<file path="src/rtl/pattern_serializer.sv">
// ============================================================================
// Module   : pattern_serializer
// Purpose  : Valid/ready word serializer (MSB-first) with a one-word holding
//            register for gap-free streaming. Optional even-parity trailer bit
//            enabled by defining PATTERN_SER_PARITY_EN.
// Revision : 1.0 - initial release
// ============================================================================
`default_nettype none

module pattern_serializer #(
    parameter int WIDTH = 10
) (
    input  logic             clock,
    input  logic             reset,
    input  logic [WIDTH-1:0] in_data,
    input  logic             in_valid,
    output logic             in_ready,
    output logic             o_bit,
    output logic             o_valid,
    output logic             o_last,
    output logic             busy
);

    localparam int                c_CW       = $clog2(WIDTH + 2);
    localparam logic [c_CW-1:0]   c_LAST_IDX = c_CW'(WIDTH - 1);

    typedef enum logic [1:0] {
        S_IDLE  = 2'd0,
        S_SHIFT = 2'd1
`ifdef PATTERN_SER_PARITY_EN
        , S_PARITY = 2'd2
`endif
    } state_t;

    state_t           r_state;
    logic [WIDTH-1:0] r_sh;
    logic [WIDTH-1:0] r_hold;
    logic             r_hold_full;
    logic [c_CW-1:0]  r_cnt;
`ifdef PATTERN_SER_PARITY_EN
    logic             r_par;
`endif

    logic             w_accept;
    logic             w_last;
    logic             w_load;
    logic [WIDTH-1:0] w_src;

    assign w_accept = in_valid && !r_hold_full;

`ifdef PATTERN_SER_PARITY_EN
    assign w_last = (r_state == S_PARITY);
`else
    assign w_last = (r_state == S_SHIFT) && (r_cnt == c_LAST_IDX);
`endif

    // The holding register is always empty in IDLE, so it only ever feeds
    // the shifter at a word boundary; otherwise a new word goes straight in.
    assign w_load = ((r_state == S_IDLE) && w_accept) ||
                    (w_last && (r_hold_full || w_accept));
    assign w_src  = r_hold_full ? r_hold : in_data;

    always_ff @(posedge clock) begin
        if (reset) begin
            r_state     <= S_IDLE;
            r_sh        <= '0;
            r_hold      <= '0;
            r_hold_full <= 1'b0;
            r_cnt       <= '0;
`ifdef PATTERN_SER_PARITY_EN
            r_par       <= 1'b0;
`endif
        end else begin
            if (w_load) begin
                r_sh    <= w_src;
                r_cnt   <= '0;
                r_state <= S_SHIFT;
`ifdef PATTERN_SER_PARITY_EN
                r_par   <= ^w_src;
`endif
            end else if (w_last) begin
                r_state <= S_IDLE;
                r_cnt   <= '0;
            end else if (r_state == S_SHIFT) begin
                r_sh  <= r_sh << 1;
                r_cnt <= r_cnt + c_CW'(1);
`ifdef PATTERN_SER_PARITY_EN
                if (r_cnt == c_LAST_IDX) begin
                    r_state <= S_PARITY;
                end
`endif
            end

            if (w_last && r_hold_full) begin
                r_hold_full <= 1'b0;
            end else if (w_accept && !w_load) begin
                r_hold      <= in_data;
                r_hold_full <= 1'b1;
            end
        end
    end

    assign in_ready = !r_hold_full;
    assign o_valid  = (r_state != S_IDLE);
    assign o_last   = w_last;
    assign busy     = o_valid || r_hold_full;

`ifdef PATTERN_SER_PARITY_EN
    assign o_bit = (r_state == S_SHIFT)  ? r_sh[WIDTH-1] :
                   (r_state == S_PARITY) ? r_par : 1'b0;
`else
    assign o_bit = o_valid && r_sh[WIDTH-1];
`endif

endmodule

`default_nettype wire

</file>
<file path="config.mk">
export PLATFORM = asap7
export DESIGN_NAME = pattern_serializer
export DESIGN_NICKNAME = d
export VERILOG_FILES = /design/src/rtl/pattern_serializer.sv
export SDC_FILE = /design/constraint.sdc
export NUM_CORES = 1
export LEC_CHECK = 0
export ABC_AREA = 1
export BUFFER_PORTS_ARGS = -buffer_cell BUFx2_ASAP7_75t_R
export CAP_MARGIN = 5
export CELL_PAD_IN_SITES_DETAIL_PLACEMENT = 0
export CELL_PAD_IN_SITES_GLOBAL_PLACEMENT = 2
export CORE_MARGIN = 1.2
export CORE_UTILIZATION = 38
export CORNER = BC
export DETAILED_ROUTE_END_ITERATION = 7
export MAX_ROUTING_LAYER = M5
export PLACE_DENSITY = 0.89
export SLEW_MARGIN = 15
export SYNTH_ARGS = -nofsm -noshare
export SYNTH_HDL_FRONTEND = slang
export SYNTH_SLANG_ARGS = --single-unit
</file>
<file path="constraint.sdc">
# times in ps, capacitances in fF
create_clock -name clock -period 180 [get_ports clock]
set_input_delay 36 -clock clock [delete_from_list [all_inputs] [get_ports clock]]
set_output_delay 36 -clock clock [all_outputs]
set_load 3 [all_outputs]
</file>
==> results of run 1 <==
[layout make-up]
| class | count | area [sq um] |
|---|---|---|
| Inverter | 21 | 1.035 |
| Fill cell | 298 | 29.36 |
| Clock buffer | 3 | 0.2187 |
| Sequential cell | 26 | 7.611 |
| Timing Repair Buffer | 34 | 3.003 |
| Multi-Input combinational cell | 125 | 12.70 |
| Tap cell | 54 | 1.575 |
[layer usage]
metal	routed length, um	vias up
M1	-	634
M2	170	771
M3	175	41
M4	10	14
M5	13	0
M6	0	0
M7	0	-
[worst max-delay path: stages, from the launching register on]
cell	delay (ps)
DFFHQNx2	59
INVx3	11
NAND3x1	13
INVx1	8
BUFx3	15
[through the flow]
| stage | hold WS [ps] | util | setup slack [ps] | total power, mW | setup TNS, ps |
|---|---|---|---|---|---|
| detailed placement | 47.30 | 0.4489 | 4.082 | 0.4347 | 0 |
| global route | 9.679 | 0.4710 | -5.630 | 0.5410 | -11.07 |
| finish | 11.73 | 0.4710 | -0.2851 | 0.5220 | -0.2851 |
| global placement | 46.70 | 0.4489 | 7.770 | 0.4330 | 0 |
| floorplan | 41.57 | - | 7.982 | 0.4125 | 0 |
| CTS | 11.45 | 0.4631 | -1.773 | 0.5209 | -1.773 |
[layout by cell type (no fill, tap or decap), types with 2 or more instances in the layout]
cell type  count
BUFx6f         4
NOR3x1         4
NAND2x1       33
DFFHQNx1      24
DFFHQNx2       2
AOI21x1       25
AND3x1         2
NOR2x1        19
OAI21x1        9
INVx3          2
INVx1         17
BUFx3         16
AO21x1        11
AND2x2         6
BUFx2         17
OA21x2        11
[path summary, 6_finish.rpt]
check / to / slack [ps] / depth (start not counted)
min: r_hold[9] / 12 / 2
min reg2reg: r_hold[5] / 48 / 2
max reg2reg: r_sh[3] / 5 / 7
max: o_last / -0.3 / 4
[sequential cells by signal (all words and copies together) (netlist names)]
name / count
r_sh: 10
r_state: 1
r_hold: 10
r_cnt: 4
r_hold_full: 1
[report_power, final]
part	internal, mW	total, mW	switching (mW)
registers	0.246	0.259	0.0128
clock network	0.0230	0.0874	0.0644
logic	0.0737	0.176	0.102
total	0.343	0.522	0.179
[cell families after synthesis]
logic type	after synthesis	synth area share
xor+xnor	1	0.007194
flops	26	0.3401
compound gates	57	0.2780
buf+inv	31	0.09026
simple gates	67	0.2845
[what timing repair did]
action | in CTS | in global routing
setup buffers | 6 | 4
gates resized for setup | 3 | 4
endpoints found under the setup margin | 2 | 10
pin swaps | 3 | 1
==> impl_metrics.py, run 1 <==
metrics = {
    "routing": {
        "vias": 1460,
        "drt-pass1-iter-count": 2,
        "vias_per_cell": 5.551,
        "post_drt_wl_per_cell_um": 1.403,
        "routed_wl_um": 369,
        "first_iter_violations": 14,
        "antenna_left": 0,
        "route.detailed.drc": 0,
    },
    "yosys": {
        "synth.area.top_cells": "DFFHQNx1 (34%), AOI21x1 (13%), NAND2x1 (13%), NOR2x1 (7.5%), OA21x2 (5.0%)",
        "yosysMostFrequentCell": "NAND2x1",
        "synth_top_area_share": 0.3401,
        "synthFlopType": "DFFHQNx1",
        "ys_ff_latch": 26,
        "synth_cell_type_count": 22,
        "syn-instance-count": 182,
        "avgSynthCellArea_sq_um": 0.1225,
        "ys_seq_area_frac": 0.3401,
        "netlist_area_sq_um": 22.29,
        "ys_top_cells_by_count": "NAND2x1 (33), DFFHQNx1 (26), AOI21x1 (25)",
        "syn_nets": 195,
        "yosys_warnings": 1,
        "yosys.area.top_type": "DFFHQNx1",
        "async_reset_ff_frac": 0,
    },
    "power_and_ir_drop": {
        "peakVddDrop_v": 0.004204,
        "p_leak_nw": 15.79,
        "p_per_area_nw_per_um2": 19970,
    },
    "worst_setup_path": {
        "criticalPathCategory": "reg -> out",
        "path_max_fanout": 7,
        "end_kind": "primary output",
        "start_kind": "flip-flop",
        "crit_path_start": "r_state[0]",
        "worstReg2RegStart": "r_state[0]",
        "worstPathArrival_ps": 144,
        "required_ps": 144,
    },
    "flow_run": {
        "maxCapViolCount": 0,
    },
    "floorplanning": {
        "io_pins": 18,
        "die_area_sq_um": 101.2,
        "die_x_um": 10.06,
        "core-area_sq_um": 55.51,
        "row_count": 27,
        "die_h_um": 10.06,
        "start_util": 0.4016,
    },
    "sta": {
        "drv_slew": 0,
        "finalCritPeriodShare": 1.002,
        "fmax_mhz": 5547,
        "period_needed_ps": 180.3,
        "rsz0062_at_grt": "true",
        "finalSetupViolCount": 1,
        "finClkSkew_ps": 3.370,
        "tightest_slew_ps": 72.34,
        "slew_headroom": 0.7739,
        "setup_slack_ps": -0.2851,
        "finalHoldViolCount": 0,
    },
    "min_path": {
        "hold_start": "in_data[9]",
        "hp-class": "in -> reg",
    },
    "grt": {
        "grt_overflow": 0,
        "grt_first_pass_wirelength_um": 632,
        "m3_usage": 0.09485,
        "track_usage": 0.06202,
        "grt-busiest-layer": "M2",
        "grt_max_degree": 22,
        "grt_pass1_vias": 1493,
        "use_m4": 0.009274,
        "use_m2": 0.1112,
    },
    "placed_design": {
        "dpl-instance-area_sq_um": 24.92,
        "gp_congestion": 0.5108,
        "portBuffers": 17,
        "dpl.hpwl_um": 277.6,
        "dp.cells": 250,
    },
    "status": {
        "status": "complete, but fails checks",
        "violations": "negative setup slack",
    },
    "layout": {
        "n_antenna_cell": 0,
        "finalInstanceArea_sq_um": 26.14,
        "area_delta_synth_final_pct": 17.27,
        "final_cell_count_no_fill": 263,
        "layout-drive-gt1-share": 0.3014,
        "finalNetCount": 224,
    },
    "cts": {
        "cts_buffer_depth": 2,
        "clock_sinks": 26,
        "h-tree-depth": 1,
        "cts_tree": "built",
        "clk_latency_ps": 37,
        "clkTransAtPathRegs_ps": 32,
        "holdBufCountCts": 0,
        "cts_root_buffer": "BUFx2",
        "cts_buffers": 3,
    },
}
No activity file was read; power rests on OpenSTA's default activity.
==> inputs of run 2 (changes only) <==
CORE_UTILIZATION = 41   (was 38)
PLACE_DENSITY = 0.94   (was 0.89)
clock period = 215 ps   (was 180 ps; I/O delays follow)
==> run 2 against run 1 <==
Against the previous run: the run now ends clean; core utilization grew 1.2 points; sequential share of layout area grew 1.6 points; critical path depth is the same; register-to-register slack gained 9.8 ps; clock skew grew 0.81 ps.
==> impl_metrics.py, run 2 (synthesis gave the netlist of run 1 again) <==
metrics = {
    "routing": {
        "vias_per_cell": 5.675,
        "post_drt_wl_per_cell_um": 1.402,
        "antenna_left": 0,
        "route.detailed.drc": 0,
        "first_iter_violations": 14,
        "drt-pass1-iter-count": 2,
        "vias": 1413,
        "routed_wl_um": 349,
    },
    "floorplanning": {
        "io_pins": 18,
        "die_h_um": 9.773,
        "core-area_sq_um": 51.18,
        "die_area_sq_um": 95.51,
        "row_count": 26,
        "start_util": 0.4356,
        "die_x_um": 9.773,
    },
    "layout": {
        "final_common_cell": "NAND2x1",
        "final_cell_mix": "NAND2x1 (33), AOI21x1 (25), DFFHQNx1 (25)",
        "biggestRegsByFlops": "r_hold: 10 flops, r_sh: 10 flops, r_cnt: 4 flops",
        "n_antenna_cell": 0,
        "finalNetCount": 211,
        "area_delta_synth_final_pct": 10.92,
        "layout-drive-gt1-share": 0.2538,
    },
    "worst_setup_path": {
        "end_kind": "primary output",
        "worstPathArrival_ps": 161,
        "required_ps": 172,
        "start_kind": "flip-flop",
        "criticalPathCategory": "reg -> out",
        "path_max_fanout": 4,
    },
    "cts": {
        "holdBufCountCts": 0,
        "cts_buffers": 3,
        "cts_resized": 0,
        "clkTransAtPathRegs_ps": 36,
        "cts_setup_buffers": 0,
        "cts_buffer_depth": 2,
        "cts_tree": "built",
        "cts_root_buffer": "BUFx2",
        "clk_latency_ps": 39,
        "h-tree-depth": 1,
        "clock_sinks": 26,
    },
    "sta": {
        "tightest_slew_ps": 81.56,
        "finClkSkew_ps": 4.179,
        "period_needed_ps": 204.3,
        "finalHoldViolCount": 0,
        "slew_headroom": 0.7451,
        "finalCritPeriodShare": 0.9505,
        "drv_slew": 0,
        "rsz0062_at_grt": "false",
        "fmax_mhz": 4894,
        "fin_tns_setup_ps": 0,
        "finalSetupViolCount": 0,
    },
    "power_and_ir_drop": {
        "power.total_uw": 433.7,
        "p_per_area_nw_per_um2": 17540,
        "p_leak_nw": 13.94,
        "peakVddDrop_v": 0.004421,
    },
    "grt": {
        "grt_overflow": 0,
        "grt_first_pass_wirelength_um": 607,
        "track_usage": 0.06159,
        "grt_max_degree": 21,
        "grt_pass1_vias": 1408,
    },
    "placed_design": {
        "dpl.hpwl_um": 279.1,
        "portBuffers": 17,
        "gp_congestion": 0.5822,
    },
    "min_path": {
        "hp-class": "in -> reg",
    },
    "flow_run": {
        "maxCapViolCount": 0,
    },
    "status": {
        "status": "finished, final reports clean",
    },
}
-- run 2: cell types whose count changed in the layout (fill, tap and decap cells not counted), sizes merged --
| cell | change |
|---|---|
| BUF | -13 |
| INV | +1 |
-- run 2: area by class of cell --
cell class	instances	area [sq um]
Inverter	21	1.035
Clock inverter	1	0.07290
Tap cell	52	1.516
Sequential cell	26	7.596
Multi-Input combinational cell	125	12.70
Fill cell	284	26.45
Timing Repair Buffer	21	1.589
Clock buffer	3	0.2187
-- run 2: layer usage --
| metal | up-vias | wire, um | track usage |
|---|---|---|---|
| M6 | 0 | 0 | - |
| M5 | 0 | 7 | 0.01080 |
| M3 | 50 | 171 | 0.09567 |
| M4 | 9 | 19 | 0.01832 |
| M2 | 745 | 151 | 0.1045 |
| M7 | - | 0 | - |
| M1 | 609 | - | - |
-- run 2: path summary, 6_finish.rpt --
check         startpoint   endpoint  slack [ps]  cells after the start
max             r_cnt[0]     o_last          11                      4
min           in_data[0]  r_hold[0]          16                      2
max reg2reg  r_hold_full    r_sh[5]          15                      6
min reg2reg    r_hold[1]  r_hold[1]          49                      2
-- run 2: power by group --
group	total [mW]	leakage, nW	internal [mW]	switching [mW]
registers	0.218	4.27	0.206	0.0121
logic	0.132	9.50	0.0511	0.0810
clock network	0.0834	0.179	0.0221	0.0613
total	0.434	13.9	0.279	0.154
-- run 2: per-stage QoR --
stage          hold slack (ps)  utilization  worst slack, ps  instance area, sq um  instances
2_1_floorplan            45.57            -            42.98                 22.29        182
3_3_place_gp             47.22       0.4772            22.28                 24.42        245
3_5_place_dp             47.71       0.4772            18.84                 24.42        245
4_1_cts                  15.23       0.4829            3.291                 24.71        249
5_1_grt                  14.13       0.4832            5.653                 24.73        249
6_report                 15.91       0.4832            10.65                 24.73        249
-- run 2: critical path, cell delays in order (launching register included) --
cell and delay (ps):
DFFHQNx1 52, NOR2x1 22, NAND3x1 23, INVx1 8
BUFx2 17
==> inputs of run 3 (changes only) <==
CORE_UTILIZATION = 42   (was 41)
CTS_BUF_LIST = BUFx2_ASAP7_75t_R   (was unset)
PLACE_DENSITY = 0.85   (was 0.94)
RECOVER_POWER = 25   (was unset)
==> run 3 against run 2 <==
Against the previous run: register-to-register slack improved by 8 ps; worst hold slack improved by 0.32 ps; routed wire length rose by 4.6%; critical path type unchanged.
==> impl_metrics.py, run 3 (synthesis gave the netlist of run 1 again) <==
metrics = {
    "status": {
        "status": "finished, final reports clean",
    },
    "floorplanning": {
        "core-area_sq_um": 50.80,
        "die_area_sq_um": 93.80,
        "die_h_um": 9.685,
        "start_util": 0.4389,
        "io_pins": 18,
        "row_count": 26,
        "die_x_um": 9.685,
    },
    "routing": {
        "dr_wl_m4_um": 17,
        "post_drt_wl_per_cell_um": 1.460,
        "route.detailed.drc": 0,
        "first_iter_violations": 13,
        "drt-pass1-iter-count": 2,
        "wl_m2_um": 161,
        "route.m3.wl_um": 176,
        "vias": 1406,
        "antenna_left": 0,
        "vias_per_cell": 5.624,
        "routed_wl_um": 365,
    },
    "cts": {
        "cts_buffer_depth": 2,
        "cts_root_buffer": "BUFx2",
        "h-tree-depth": 1,
        "clock_sinks": 26,
        "cts_buffers": 3,
        "clkTransAtPathRegs_ps": 36,
        "cts_tree": "built",
        "clk_latency_ps": 39,
        "cts_setup_buffers": 0,
    },
    "worst_setup_path": {
        "worstPathArrival_ps": 163,
        "max_stage_delay_ps": 53,
        "end_kind": "primary output",
        "crit_chain": "NOR2x1 > NAND3x1 > INVx1 > BUFx2",
        "start_kind": "flip-flop",
        "cpMaxStageDelayCell": "DFFHQNx1",
        "path_max_fanout": 4,
        "required_ps": 172,
        "criticalPathCategory": "reg -> out",
    },
    "layout": {
        "final_cell_mix": "NAND2x1 (33), AOI21x1 (25), DFFHQNx1 (25)",
        "area_delta_synth_final_pct": 10.99,
        "layout-drive-gt1-share": 0.2576,
        "n_antenna_cell": 0,
        "finalNetCount": 212,
        "finalInstanceArea_sq_um": 24.74,
        "fill_cells": 288,
        "final_common_cell": "NAND2x1",
        "final_cell_count_no_fill": 250,
        "biggestRegsByFlops": "r_hold: 10 flops, r_sh: 10 flops, r_cnt: 4 flops",
    },
    "sta": {
        "tightest_slew_ps": 82.45,
        "finalHoldViolCount": 0,
        "period_needed_ps": 205.9,
        "rsz0062_at_grt": "false",
        "drv_slew": 0,
        "slew_headroom": 0.7423,
        "finalCritPeriodShare": 0.9576,
        "fmax_mhz": 4857,
        "finClkSkew_ps": 4.262,
        "fin_tns_setup_ps": 0,
        "holdWs_ps": 16.22,
        "finalSetupViolCount": 0,
    },
    "placed_design": {
        "dpl.hpwl_um": 282,
        "dpl-instance-area_sq_um": 24.51,
        "portBuffers": 17,
        "dp.cells": 246,
        "gp_congestion": 0.5847,
    },
    "power_and_ir_drop": {
        "peakVddDrop_v": 0.003360,
        "intPower_uw": 278.7,
        "switching_share": 0.3576,
        "p_leak_nw": 13.90,
        "power_frac_clock": 0.192,
        "pwr-share-comb": 0.306,
        "p_per_area_nw_per_um2": 17540,
        "p_switching_uw": 155.2,
        "power.total_uw": 433.9,
        "share_seq_of_total_power": 0.502,
    },
    "grt": {
        "grt_max_degree": 21,
        "grt_first_pass_wirelength_um": 603,
        "track_usage": 0.06639,
        "grt_pass1_vias": 1378,
        "grt_overflow": 0,
    },
    "min_path": {
        "hp-class": "in -> reg",
    },
    "flow_run": {
        "maxCapViolCount": 0,
    },
}
-- run 3: changes by cell type in the layout (fill, tap and decap cells not counted) --
cell and change:
AND2x2 +1, BUFx2 +1, AND2x4 -1
-- run 3: final cells by class --
type	count	area, sq um	area share
clock buffer	3	0.2187	0.008839
timing repair buffer	22	1.662	0.06718
multi-input combinational	125	12.64	0.5109
clock inverter	1	0.07290	0.002946
tap	52	1.516	0.06128
inverter	21	1.035	0.04184
sequential	26	7.596	0.3070
-- run 3: per-layer routing --
| layer | part of all wire | vias up | global-route usage |
|---|---|---|---|
| M1 | - | 611 | - |
| M2 | 0.44 | 754 | 0.1099 |
| M3 | 0.48 | 31 | 0.1049 |
| M4 | 0.047 | 10 | 0.01655 |
| M5 | 0.025 | 0 | 0.01583 |
| M6 | 0 | 0 | - |
| M7 | 0 | - | - |
-- run 3: power groups by stage --
stage                     sequential (mW)  clock, mW  combinational (mW)
final                               0.218     0.0833               0.133
after global routing                0.219     0.0890               0.140
after CTS                           0.218     0.0845               0.135
after detailed placement            0.225          0               0.135
after global placement              0.224          0               0.133
after floorplan                     0.222          0               0.124
-- run 3: timing repair --
item | 4_1_cts | 5_1_grt
endpoints found under the setup margin | 0 | 1
resized for setup | 0 | 1
hold buffers | 0 | 0
-- run 3: worst paths after layout --
path	startpoint	end	slack, ps	depth (start not counted)
setup reg to reg	r_state[0]	r_sh[0]	23	6
hold reg to reg	r_hold[1]	r_hold[1]	48	2
hold / removal	in_data[9]	r_hold[9]	16	2
setup / recovery	r_cnt[0]	o_last	9	4
-- run 3: stage by stage --
stage,setup slack (ps),util
after floorplan,42.98,-
after global placement,32.01,0.4825
after detailed placement,27.87,0.4825
after CTS,4.432,0.4882
after global routing,2.813,0.4871
final,9.124,0.4871
-- run 3: critical path: cells and delay by family (launching register included) --
family,cells,cell delay (ps)
buf+inv,2,25
simple gates,2,45
flops,1,53
